File: src/rtl/mem_wr_packer.sv
// Packs a stream of SIZE-bit elements into blocks of up to BLOCK_SIZE lanes and issues each block as one memory write.
// Optional abort input is enabled by defining MEM_WR_PACKER_ABORT_EN.
module mem_wr_packer #(
  parameter int SIZE       = 32,
  parameter int BLOCK_SIZE = 5,
  parameter int ADDR_SIZE  = 24
) (
  input  logic                               i_clk,
  input  logic                               i_rst_n,
  input  logic                               i_start,
  input  logic [ADDR_SIZE-1:0]               i_base_addr,
  input  logic [ADDR_SIZE-1:0]               i_count,
  input  logic                               i_valid,
  input  logic [SIZE-1:0]                    i_data,
`ifdef MEM_WR_PACKER_ABORT_EN
  input  logic                               i_abort,
`endif
  output logic                               o_ready,
  output logic                               o_busy,
  output logic                               o_done,
  output logic [ADDR_SIZE-1:0]               o_addr_w,
  output logic [BLOCK_SIZE-1:0][SIZE-1:0]    o_data_w,
  output logic [$clog2(BLOCK_SIZE)-1:0]      o_wr_size,
  output logic                               o_wr_en,
  output logic [1:0]                         o_state
);

  localparam int WS = $clog2(BLOCK_SIZE);
  localparam logic [WS-1:0] FULL = WS'(BLOCK_SIZE);

  typedef enum logic [1:0] {IDLE, FILL, FLUSH, DONE} state_t;

  // Handshake: an element transfers on a rising edge where i_valid && o_ready;
  // o_ready depends only on state, never on i_valid.
  state_t                          state, state_n;
  logic [ADDR_SIZE-1:0]            addr_r, addr_n;
  logic [ADDR_SIZE-1:0]            rem_r, rem_n, rem_dec;
  logic [WS-1:0]                   fill_r, fill_n, fill_inc;
  logic [BLOCK_SIZE-1:0][SIZE-1:0] buf_r, buf_n;
  logic [ADDR_SIZE-1:0]            addr_w_n;
  logic [BLOCK_SIZE-1:0][SIZE-1:0] data_w_n;
  logic [WS-1:0]                   size_n;
  logic                            wr_en_n;
  logic                            abort;

`ifdef MEM_WR_PACKER_ABORT_EN
  assign abort = i_abort;
`else
  assign abort = 1'b0;
`endif

  assign o_ready = (state == FILL);
  assign o_busy  = (state != IDLE);
  assign o_done  = (state == DONE);
  assign o_state = state;

  always_comb begin
    state_n  = state;
    addr_n   = addr_r;
    rem_n    = rem_r;
    fill_n   = fill_r;
    buf_n    = buf_r;
    addr_w_n = o_addr_w;
    data_w_n = o_data_w;
    size_n   = o_wr_size;
    wr_en_n  = 1'b0;
    fill_inc = fill_r + 1'b1;
    rem_dec  = rem_r - 1'b1;
    case (state)
      IDLE: begin
        if (i_start) begin
          addr_n  = i_base_addr;
          rem_n   = i_count;
          fill_n  = '0;
          buf_n   = '0;
          state_n = (i_count != '0) ? FILL : DONE;
        end
      end
      FILL: begin
        if (abort) begin
          buf_n   = '0;
          fill_n  = '0;
          rem_n   = '0;
          state_n = IDLE;
        end else if (i_valid) begin
          // k-th element of a block lands in lane BLOCK_SIZE-1-k
          for (int i = 0; i < BLOCK_SIZE; i++) begin
            if (fill_r == WS'(BLOCK_SIZE - 1 - i)) buf_n[i] = i_data;
          end
          rem_n = rem_dec;
          if (fill_inc == FULL || rem_dec == '0) begin
            wr_en_n  = 1'b1;
            addr_w_n = addr_r;
            size_n   = fill_inc;
            data_w_n = buf_n;
            buf_n    = '0;
            fill_n   = '0;
            addr_n   = addr_r + ADDR_SIZE'(fill_inc);
            if (rem_dec == '0) state_n = FLUSH;
          end else begin
            fill_n = fill_inc;
          end
        end
      end
      FLUSH:   state_n = abort ? IDLE : DONE;
      DONE:    state_n = IDLE;
      default: state_n = IDLE;
    endcase
  end

  always_ff @(posedge i_clk or negedge i_rst_n) begin
    if (!i_rst_n) begin
      state     <= IDLE;
      addr_r    <= '0;
      rem_r     <= '0;
      fill_r    <= '0;
      buf_r     <= '0;
      o_addr_w  <= '0;
      o_data_w  <= '0;
      o_wr_size <= '0;
      o_wr_en   <= 1'b0;
    end else begin
      state     <= state_n;
      addr_r    <= addr_n;
      rem_r     <= rem_n;
      fill_r    <= fill_n;
      buf_r     <= buf_n;
      o_addr_w  <= addr_w_n;
      o_data_w  <= data_w_n;
      o_wr_size <= size_n;
      o_wr_en   <= wr_en_n;
    end
  end

endmodule
File: config.mk
export PLATFORM = asap7
export DESIGN_NAME = mem_wr_packer
export DESIGN_NICKNAME = d
export VERILOG_FILES = /design/src/rtl/mem_wr_packer.sv
export SDC_FILE = /design/constraint.sdc
export NUM_CORES = 1
export LEC_CHECK = 0
export BUFFER_PORTS_ARGS = -buffer_cell BUFx2_ASAP7_75t_R
export CORE_MARGIN = 1.2
export CORE_UTILIZATION = 60
export CORNER = TC
export DETAILED_ROUTE_END_ITERATION = 10
export GPL_TIMING_DRIVEN = 0
export HOLD_SLACK_MARGIN = 3.0
export MAX_ROUTING_LAYER = M5
export PLACE_DENSITY_LB_ADDON = 0.3
export SYNTH_ARGS = -nofsm -noshare
export SYNTH_HDL_FRONTEND = slang
export SYNTH_SLANG_ARGS = --single-unit
File: constraint.sdc
# times in ps, capacitances in fF
create_clock -name i_clk -period 843 [get_ports i_clk]
set_input_delay 42.15 -clock i_clk [delete_from_list [all_inputs] [get_ports i_clk]]
set_output_delay 42.15 -clock i_clk [all_outputs]
set_load 0.5 [all_outputs]
==> results.py, run 1 <==
metrics = {
    "status": {
        "status": "finished, final reports clean",
    },
    "cts": {
        "clockBufferDepth": 3,
        "clkTransAtPathRegs_ps": 19,
        "holdBufCountCts": 112,
        "cts_resized": 0,
        "htree_levels": 1,
        "cts-root-buf": "BUFx8",
        "post-cts-setup-buffer-count": 0,
        "cts_tree": "done",
        "cts_buffers": 22,
        "clock_sinks": 401,
        "insertion_delay_ps": 97,
    },
    "synth": {
        "synthFlopType": "DFFASRHQNx1",
        "syn_area_um2": 297,
        "yosysSeqAreaShare": 0.512,
        "yosysWarnings": 1,
        "ys_ff_latch": 401,
        "syn_area_per_cell_um2": 0.141,
        "netlist_instances": 2100,
        "ys_types": 40,
        "async_flop_share": 1.00,
    },
    "critical_path": {
        "critPathCaptureType": "flip-flop",
        "crit_path_start_kind": "flip-flop",
        "setup.worst_path.class": "reg -> reg",
        "r2r_start": "fill_r[0]$_DFFE_PN0P_",
        "cpPeakStageDelay_ps": 74,
        "r2r_slack_ps": 214,
        "cp.required_ps": 930,
        "crit_slowest_cell": "OR5x1",
        "crit_top_cell": "BUFx2",
        "path_cells": "BUFx2, NOR2x1, BUFx2, XNOR2x2, INVx1, FAx1, INVx1, OR4x1, OR5x1, OR5x1, OR2x2, OR4x1, OAI21x1, BUFx2, AOI22x1",
        "cp_max_fo": 10,
        "worst_r2r_path_depth": 15,
        "timing.rr.end": "addr_r[23]$_DFFE_PN0P_",
        "crit_cells": 15,
        "cp_top_family": "simple AND/OR/NAND/NOR gates",
        "cp_data_arrival_time_ps": 716,
        "cp.buffers_inverters": 5,
    },
    "timing": {
        "rsz0062_at_grt": "no",
        "post-route-period-util": 0.746,
        "slew_headroom": 0.186,
        "max_freq_ghz": 1.59,
        "tightest_slew_ps": 261,
        "fin_skew_ps": 11.5,
        "hold_viol": 0,
        "layout_min_cycle_time_ps": 629,
        "slew_viol_final": 0,
        "finalSetupTns_ps": 0,
        "setup_viol": 0,
        "timing.hold.ws_ps": 5.20,
    },
    "hold_path": {
        "holdPathEnd": "addr_r[18]$_DFFE_PN0P_",
        "hold_path.class": "in -> reg",
        "whs_path_depth": 4,
        "hp-start": "i_base_addr[18]",
    },
    "routing": {
        "avgViaCountPerCell": 7.53,
        "drc": 0,
        "firstDrtPassIters": 4,
        "wl_per_cell_um": 2.43,
        "drt_iter0_markers": 660,
        "totalWireLength_mm": 7.53,
        "vias": 23300,
        "ant_nets": 0,
    },
    "floorplanning": {
        "initial_utilization": 0.612,
        "design.die.area_um2": 607,
        "rows": 81,
        "core_um2": 485,
        "die_w_um": 24.6,
        "ios": 277,
        "dieHeight_um": 24.6,
    },
    "finish": {
        "layout_common_cells": "BUFx2, INVx1, DFFASRHQNx1, TIEHIx1, AO21x1",
        "final_common_cell": "BUFx2",
        "seq_area_um2": 152,
        "layout-drive-gt1-share": 0.325,
        "multi_input_comb_area_um2": 114,
        "diodes": 0,
        "fill_cells": 2396,
        "final_nets": 3004,
        "area_delta_synth_final_pct": 20.7,
    },
    "power_and_ir_drop": {
        "leakagePower_nw": 275,
        "power_density_nw_per_um2": 5780,
        "peakVddDrop_mv": 2.45,
    },
    "global_routing": {
        "overflow": 0,
        "grt_pass1_wl_mm": 11.4,
        "grt_start_max_net_pins": 100,
        "grtUsageTotal": 0.190,
        "first_global_vias": 21000,
    },
    "placed_design": {
        "gp_congestion": 0.669,
        "io_buffers": 275,
        "hpwl_mm": 5.61,
    },
    "flow_run": {
        "drv_cap": 0,
    },
}
flip-flops by register name (all words and copies together) (netlist names):
register,flops
o_wr_size,3
fill_r,3
o_state,2
rem_r,24
addr_r,24
o_addr_w,24
o_data_w,160
buf_r,160
o_wr_en,1
final cells by class:
type,count,share of cell area
flip-flops and latches,401,0.424
clock inverters,6,0.00151
plain buffers,159,0.0358
well taps,162,0.0132
inverters,409,0.0500
clock buffers,32,0.0227
multi-input cells,1130,0.318
repair buffers,394,0.0855
tie cells,401,0.0489
cell usage after synthesis, types with 8 or more instances:
cell,count,area (um^2)
INVx1,408,17.8
DFFASRHQNx1,401,152
AO21x1,198,17.3
AO32x1,175,20.4
OA21x2,168,17.1
OR2x2,143,12.5
NOR2x1,138,12.1
BUFx2,127,9.26
AND3x1,61,5.34
AO22x1,48,6.30
NAND2x1,30,2.62
AND2x2,21,1.84
AND4x1,19,1.94
OAI21x1,19,2.22
BUFx3,17,1.49
OR3x1,17,1.49
AOI22x1,12,1.75
OR4x1,11,1.12
XNOR2x2,11,1.76
AND5x1,10,1.17
AOI21x1,10,1.17
OA22x2,8,1.17
tightest hold or removal path, delay by kind of cell:
family	cells	cell delay, ps
compound gates	2	42
buf+inv	2	33
how the worst max path moves through the flow:
stage                                startpoint  slack (ps)                endpoint
after floorplan           fill_r[0]$_DFFE_PN0P_         302  addr_r[22]$_DFFE_PN0P_
after global placement                  i_rst_n          64   rem_r[18]$_DFFE_PN0P_
after detailed placement  fill_r[0]$_DFFE_PN0P_         253  addr_r[22]$_DFFE_PN0P_
after CTS                 fill_r[0]$_DFFE_PN0P_         230  addr_r[23]$_DFFE_PN0P_
after global routing      fill_r[0]$_DFFE_PN0P_         202  addr_r[23]$_DFFE_PN0P_
final                     fill_r[0]$_DFFE_PN0P_         214  addr_r[23]$_DFFE_PN0P_
power breakdown:
part | internal [mW] | switching (mW)
Sequential | 0.628 | 0.101
Clock | 0.204 | 0.196
Combinational | 0.423 | 0.520
Total | 1.25 | 0.817
cell families (layout without fill, tap and decap cells):
family,Yosys count,after routing,synth area share
adder cells (fa/ha/maj),2,2,0.00138
XOR/XNOR,18,18,0.00977
buffers and inverters,568,1000,0.104
flip-flops,401,401,0.512
other,1,401,0.000147
AO/OA/AOI/OAI,647,647,0.232
AND/OR/NAND/NOR,463,463,0.141
metrics by stage:
stage | worst slack (ps) | instances | power (mW) | utilization | instance area [um^2]
3_5_place_dp | 253 | 2942 | 1.66 | 0.703 | 341
2_1_floorplan | 302 | 2500 | 1.43 | - | 314
5_1_grt | 202 | 3094 | 2.13 | 0.738 | 358
4_1_cts | 230 | 3092 | 2.06 | 0.738 | 358
3_3_place_gp | 63.8 | 2937 | 1.64 | 0.699 | 339
6_report | 214 | 3094 | 2.07 | 0.738 | 358
layer usage:
metal	wire (um)	track usage	share of wire	vias up
M1	-	-	-	8249
M2	2190	0.322	0.29	12600
M3	3930	0.322	0.52	2128
M4	1120	0.0315	0.15	280
M5	295	0.0346	0.039	0
M6	0	-	0	0
M7	0	-	0	-
(Power assumes the default switching activity.)
==> run 2, diff against run 1 <==
CORE_UTILIZATION = 53   (was 60)
clock period = 570 ps   (was 843 ps; I/O delays follow)
==> run 2 against run 1 <==
Cell count rose by 3.4%. Global-route usage fell by 0.75 points. Critical endpoint is now o_data_w[77]$_DFFE_PN0P_. Sequential cell count unchanged. Critical path type unchanged. Clock power rose by 57%. Clock skew up 1.1 ps. Sequential power is 48% higher.
==> results.py, run 2 (synthesis gave the netlist of run 1 again) <==
metrics = {
    "routing": {
        "wl_per_cell_um": 2.52,
        "drt_iter0_markers": 828,
        "m2Wirelength_mm": 2.42,
        "ant_nets": 0,
        "m4_wirelength_mm": 1.32,
        "totalWireLength_mm": 8.05,
        "drc": 0,
        "vias": 23800,
        "m3WireLength_mm": 4.07,
        "avgViaCountPerCell": 7.44,
        "firstDrtPassIters": 5,
        "top_layer_used": "M5",
    },
    "global_routing": {
        "grt_start_max_net_pins": 102,
        "overflow": 0,
        "grt_pass1_wl_mm": 12.0,
        "first_global_vias": 21500,
        "grtUsageTotal": 0.183,
    },
    "power_and_ir_drop": {
        "leakagePower_nw": 283,
        "power_density_nw_per_um2": 8560,
        "peakVddDrop_mv": 3.08,
    },
    "finish": {
        "layout-drive-gt1-share": 0.347,
        "seq_area_um2": 152,
        "final_nets": 3097,
        "area_delta_synth_final_pct": 23.3,
        "final_common_cell": "BUFx2",
        "reg_top3": "buf_r x160, o_data_w x160",
        "design_area_um2": 366,
        "layout_common_cells": "BUFx2, INVx1, DFFASRHQNx1, TIEHIx1, AO21x1",
        "multi_input_comb_area_um2": 114,
        "fill_cells": 2853,
        "diodes": 0,
    },
    "critical_path": {
        "crit_path_start_kind": "flip-flop",
        "critPathCaptureType": "flip-flop",
        "cp_max_fo": 10,
        "worst_r2r_path_depth": 11,
        "r2r_slack_ps": 17,
        "setup.worst_path.class": "reg -> reg",
        "cp_data_arrival_time_ps": 628,
        "timing.rr.end": "o_data_w[77]$_DFFE_PN0P_",
        "r2r_start": "rem_r[0]$_DFFE_PN0P_",
        "cp.required_ps": 644,
    },
    "floorplanning": {
        "core_um2": 554,
        "dieHeight_um": 26.1,
        "ios": 277,
        "rows": 87,
        "design.die.area_um2": 679,
        "initial_utilization": 0.536,
        "die_w_um": 26.1,
    },
    "placed_design": {
        "gp_congestion": 0.688,
        "dp_slack_ps": -21.5,
        "hpwl_mm": 5.68,
        "io_buffers": 275,
        "dpl_cell_area_um2": 341,
    },
    "hold_path": {
        "hp-start": "i_base_addr[6]",
        "holdPathEnd": "addr_r[6]$_DFFE_PN0P_",
        "whs_path_depth": 5,
        "hold_path.class": "in -> reg",
    },
    "cts": {
        "cts_tree": "done",
        "htree_levels": 1,
        "cts-root-buf": "BUFx8",
        "clock_sinks": 401,
        "cts_buffers": 23,
        "clkTransAtPathRegs_ps": 23,
        "insertion_delay_ps": 100,
        "clockBufferDepth": 3,
    },
    "timing": {
        "fin_skew_ps": 12.6,
        "layout_setup_ws_ps": 16.7,
        "rsz0062_at_grt": "no",
        "hold_viol": 0,
        "slew_headroom": 0.257,
        "max_freq_ghz": 1.81,
        "layout_min_cycle_time_ps": 553,
        "post-route-period-util": 0.971,
        "setup_viol": 0,
        "tightest_slew_ps": 238,
        "slew_viol_final": 0,
    },
    "status": {
        "status": "finished, final reports clean",
    },
    "flow_run": {
        "drv_cap": 0,
    },
}
## run 2: critical path, cell delays in order (launching register included)
cell         delay, ps
DFFASRHQNx1         81
AND4x1              55
AND4x1              53
AND5x1              60
XNOR2x2             41
OR5x2               60
AO21x1              29
BUFx6f              25
INVx4               21
BUFx6f              29
BUFx3               34
OA21x2              28
## run 2: per-layer routing
layer,vias up,global-route usage
M7,-,-
M2,12800,0.324
M6,0,-
M4,267,0.0317
M1,8436,-
M3,2278,0.301
M5,0,0.0262
## run 2: layout make-up
type                            instances  area share
Buffer                                158      0.0349
Clock buffer                           34      0.0241
Clock inverter                          6     0.00187
Inverter                              409      0.0490
Multi-Input combinational cell       1130       0.312
Sequential cell                       401       0.415
Tap cell                              174      0.0139
Tie cell                              401      0.0479
Timing Repair Buffer                  487       0.102
## run 2: worst max path at each step
stage,start,to,slack (ps),depth (start not counted)
after floorplan,fill_r[0]$_DFFE_PN0P_,addr_r[22]$_DFFE_PN0P_,29,14
after global placement,i_rst_n,rem_r[20]$_DFFE_PN0P_,-193,1
after detailed placement,fill_r[0]$_DFFE_PN0P_,addr_r[22]$_DFFE_PN0P_,-22,14
final,rem_r[0]$_DFFE_PN0P_,o_data_w[77]$_DFFE_PN0P_,17,11
after global routing,fill_r[2]$_DFFE_PN0P_,addr_r[22]$_DFFE_PN0P_,6,13
after CTS,fill_r[0]$_DFFE_PN0P_,addr_r[22]$_DFFE_PN0P_,6,14
## run 2: per-stage QoR
stage | cells | hold WS (ps) | utilization | setup TNS, ps | power [mW]
floorplan | 2500 | 7.34 | - | 0 | 2.12
global placement | 2949 | 55.7 | 0.612 | -64754 | 2.43
detailed placement | 2953 | 39.7 | 0.616 | -54.7 | 2.45
CTS | 3197 | 3.66 | 0.660 | 0 | 3.11
global route | 3200 | 3.37 | 0.661 | 0 | 3.23
finish | 3200 | 4.80 | 0.661 | 0 | 3.14
## run 2: power breakdown
| group | switching, mW | internal (mW) | total (mW) |
|---|---|---|---|
| combinational | 0.781 | 0.648 | 1.43 |
| sequential | 0.149 | 0.929 | 1.08 |
| clock | 0.299 | 0.329 | 0.628 |
| total | 1.23 | 1.91 | 3.14 |
## run 2: timing repair
item | 4_1_cts | 5_1_grt
cloned | 0 | 0
pin swaps | 1 | 2
hold buffers | 203 | 0
setup buffers | 1 | 4
endpoints found under the hold margin | 401 | 0
setup endpoints to repair | 3 | 6
==> run 3, diff against run 2 <==
CORE_UTILIZATION = 59   (was 53)
TNS_END_PERCENT = 100   (was default)
clock period = 590 ps   (was 570 ps; I/O delays follow)
==> run 3 against run 2 <==
Clock power down 7.5%. Sequential share of layout area up 0.40 points. Hold slack worse by 0.17 ps. Total power down 4.9%. Global-route usage up 1.5 points. Sequential cell count unchanged. Core utilization up 7.2 points. Sequential power down 4%. Cell count down 1.4%. Die area down 9.3%.
==> results.py, run 3 (synthesis gave the netlist of run 1 again) <==
metrics = {
    "status": {
        "status": "finished, final reports clean",
    },
    "global_routing": {
        "grt_pass1_wl_mm": 11.8,
        "overflow": 0,
        "grt_start_max_net_pins": 99,
        "grtUsageTotal": 0.198,
        "first_global_vias": 21300,
    },
    "floorplanning": {
        "rows": 82,
        "core_um2": 495,
        "die_w_um": 24.8,
        "ios": 277,
        "initial_utilization": 0.600,
        "design.die.area_um2": 617,
        "dieHeight_um": 24.8,
    },
    "cts": {
        "clock_sinks": 401,
        "cts_tree": "done",
        "cts_buffers": 22,
        "clkTransAtPathRegs_ps": 17,
        "insertion_delay_ps": 94,
        "cts-root-buf": "BUFx8",
        "clockBufferDepth": 3,
        "htree_levels": 1,
    },
    "critical_path": {
        "crit_end": "addr_r[22]$_DFFE_PN0P_",
        "cp_max_fo": 10,
        "cp.required_ps": 680,
        "cp_top_family": "simple AND/OR/NAND/NOR gates",
        "cp_data_arrival_time_ps": 665,
        "crit_path_start_kind": "flip-flop",
        "r2r_slack_ps": 15,
        "crit_slowest_cell": "OR5x1",
        "critPathCaptureType": "flip-flop",
        "cp.buffers_inverters": 4,
        "path_cells": "BUFx2, NOR2x2, BUFx2, XNOR2x2, INVx1, FAx1, INVx1, OR4x1, OR5x1, OR5x1, OR2x2, AO21x1, AO21x1, AO22x1",
        "cpPeakStageDelay_ps": 65,
        "worst_r2r_path_depth": 14,
        "setup.worst_path.class": "reg -> reg",
        "crit_cells": 14,
        "r2r_start": "fill_r[0]$_DFFE_PN0P_",
        "startpoint": "fill_r[0]$_DFFE_PN0P_",
        "timing.rr.end": "addr_r[22]$_DFFE_PN0P_",
    },
    "finish": {
        "seq_area_um2": 152,
        "layout_common_cells": "BUFx2, INVx1, DFFASRHQNx1, TIEHIx1, AO21x1",
        "diodes": 0,
        "reg_top3": "buf_r x160, o_data_w x160",
        "fill_cells": 2398,
        "layout-drive-gt1-share": 0.339,
        "layout.cells.non_filler": 3155,
        "area_delta_synth_final_pct": 22.2,
        "design_area_um2": 363,
        "final_common_cell": "BUFx2",
        "final_nets": 3062,
        "postLayoutCoreUtil": 0.733,
        "multi_input_comb_area_um2": 114,
    },
    "timing": {
        "fin_skew_ps": 8.72,
        "post-route-period-util": 0.974,
        "tightest_slew_ps": 215,
        "setup_viol": 0,
        "hold_viol": 0,
        "rsz0062_at_grt": "no",
        "layout_min_cycle_time_ps": 575,
        "slew_viol_final": 0,
        "slew_headroom": 0.327,
        "max_freq_ghz": 1.74,
        "timing.hold.ws_ps": 4.62,
    },
    "hold_path": {
        "hold_path.class": "in -> async",
    },
    "routing": {
        "drc": 0,
        "drt_iter0_markers": 617,
        "vias": 23500,
        "wl_per_cell_um": 2.50,
        "avgViaCountPerCell": 7.45,
        "firstDrtPassIters": 4,
        "totalWireLength_mm": 7.90,
        "ant_nets": 0,
    },
    "placed_design": {
        "placed_cells": 2943,
        "gp_congestion": 0.644,
        "hpwl_mm": 5.63,
        "dpl_cell_area_um2": 341,
        "io_buffers": 275,
    },
    "power_and_ir_drop": {
        "leakagePower_nw": 279,
        "power_density_nw_per_um2": 8220,
        "peakVddDrop_mv": 3.49,
        "p_total_mw": 2.98,
    },
    "flow_run": {
        "drv_cap": 0,
    },
}
run 3: cell types whose count changed in the layout (fill, tap and decap cells not counted), sizes merged:
| cell | change |
|---|---|
| BUF | -36 |
| INV | +1 |
run 3: repair_timing:
action / in CTS / in global routing
pin swaps: 1 / 1
resized for setup: 0 / 1
setup endpoints to repair: 2 / 3
setup buffers: 1 / 0
hold endpoints to repair: 331 / 0
hold buffers: 172 / 0
run 3: cell type report:
class                      count  area share
clock buffer                  32      0.0226
clock inverter                 7     0.00205
tap                          164      0.0132
sequential                   401       0.419
inverter                     409      0.0495
timing repair buffer         452      0.0952
buffer                       159      0.0354
tie                          401      0.0484
multi-input combinational   1130       0.315
run 3: stage by stage:
stage          TNS (ps)  setup WS, ps
6_report              0          15.2
5_1_grt               0          2.02
4_1_cts               0          14.8
3_5_place_dp          0          1.28
3_3_place_gp     -55290          -166
2_1_floorplan         0          49.2
run 3: layer usage:
layer  wire length [um]  GRT usage  vias to the layer above
M1                    -          -                     8366
M2                 2180      0.338                    12600
M3                 4120      0.338                     2284
M4                 1340     0.0315                      274
M5                  259     0.0291                        0
M6                    0          -                        0
M7                    0          -                        -
run 3: worst min path at each step:
stage	startpoint	endpoint	slack, ps	depth (start not counted)
after floorplan	i_rst_n	addr_r[0]$_DFFE_PN0P_	8	0
after global placement	i_base_addr[23]	addr_r[23]$_DFFE_PN0P_	57	3
after detailed placement	i_rst_n	o_data_w[118]$_DFFE_PN0P_	38	1
after CTS	i_base_addr[9]	addr_r[9]$_DFFE_PN0P_	3	5
after global routing	i_base_addr[15]	addr_r[15]$_DFFE_PN0P_	5	6
final	i_rst_n	o_data_w[118]$_DFFE_PN0P_	5	3
run 3: worst register-to-register path: stages, from the launching register on:
cell	delay (ps)
DFFASRHQNx1	54
BUFx2	36
NOR2x2	28
BUFx2	39
XNOR2x2	40
INVx1	16
FAx1	41
INVx1	30
OR4x1	59
OR5x1	59
OR5x1	65
OR2x2	34
AO21x1	22
AO21x1	20
AO22x1	27
run 3: where the power goes:
group          internal, mW  switching (mW)  total [mW]
combinational         0.610           0.750        1.36
sequential            0.897           0.144        1.04
clock                 0.296           0.285       0.581
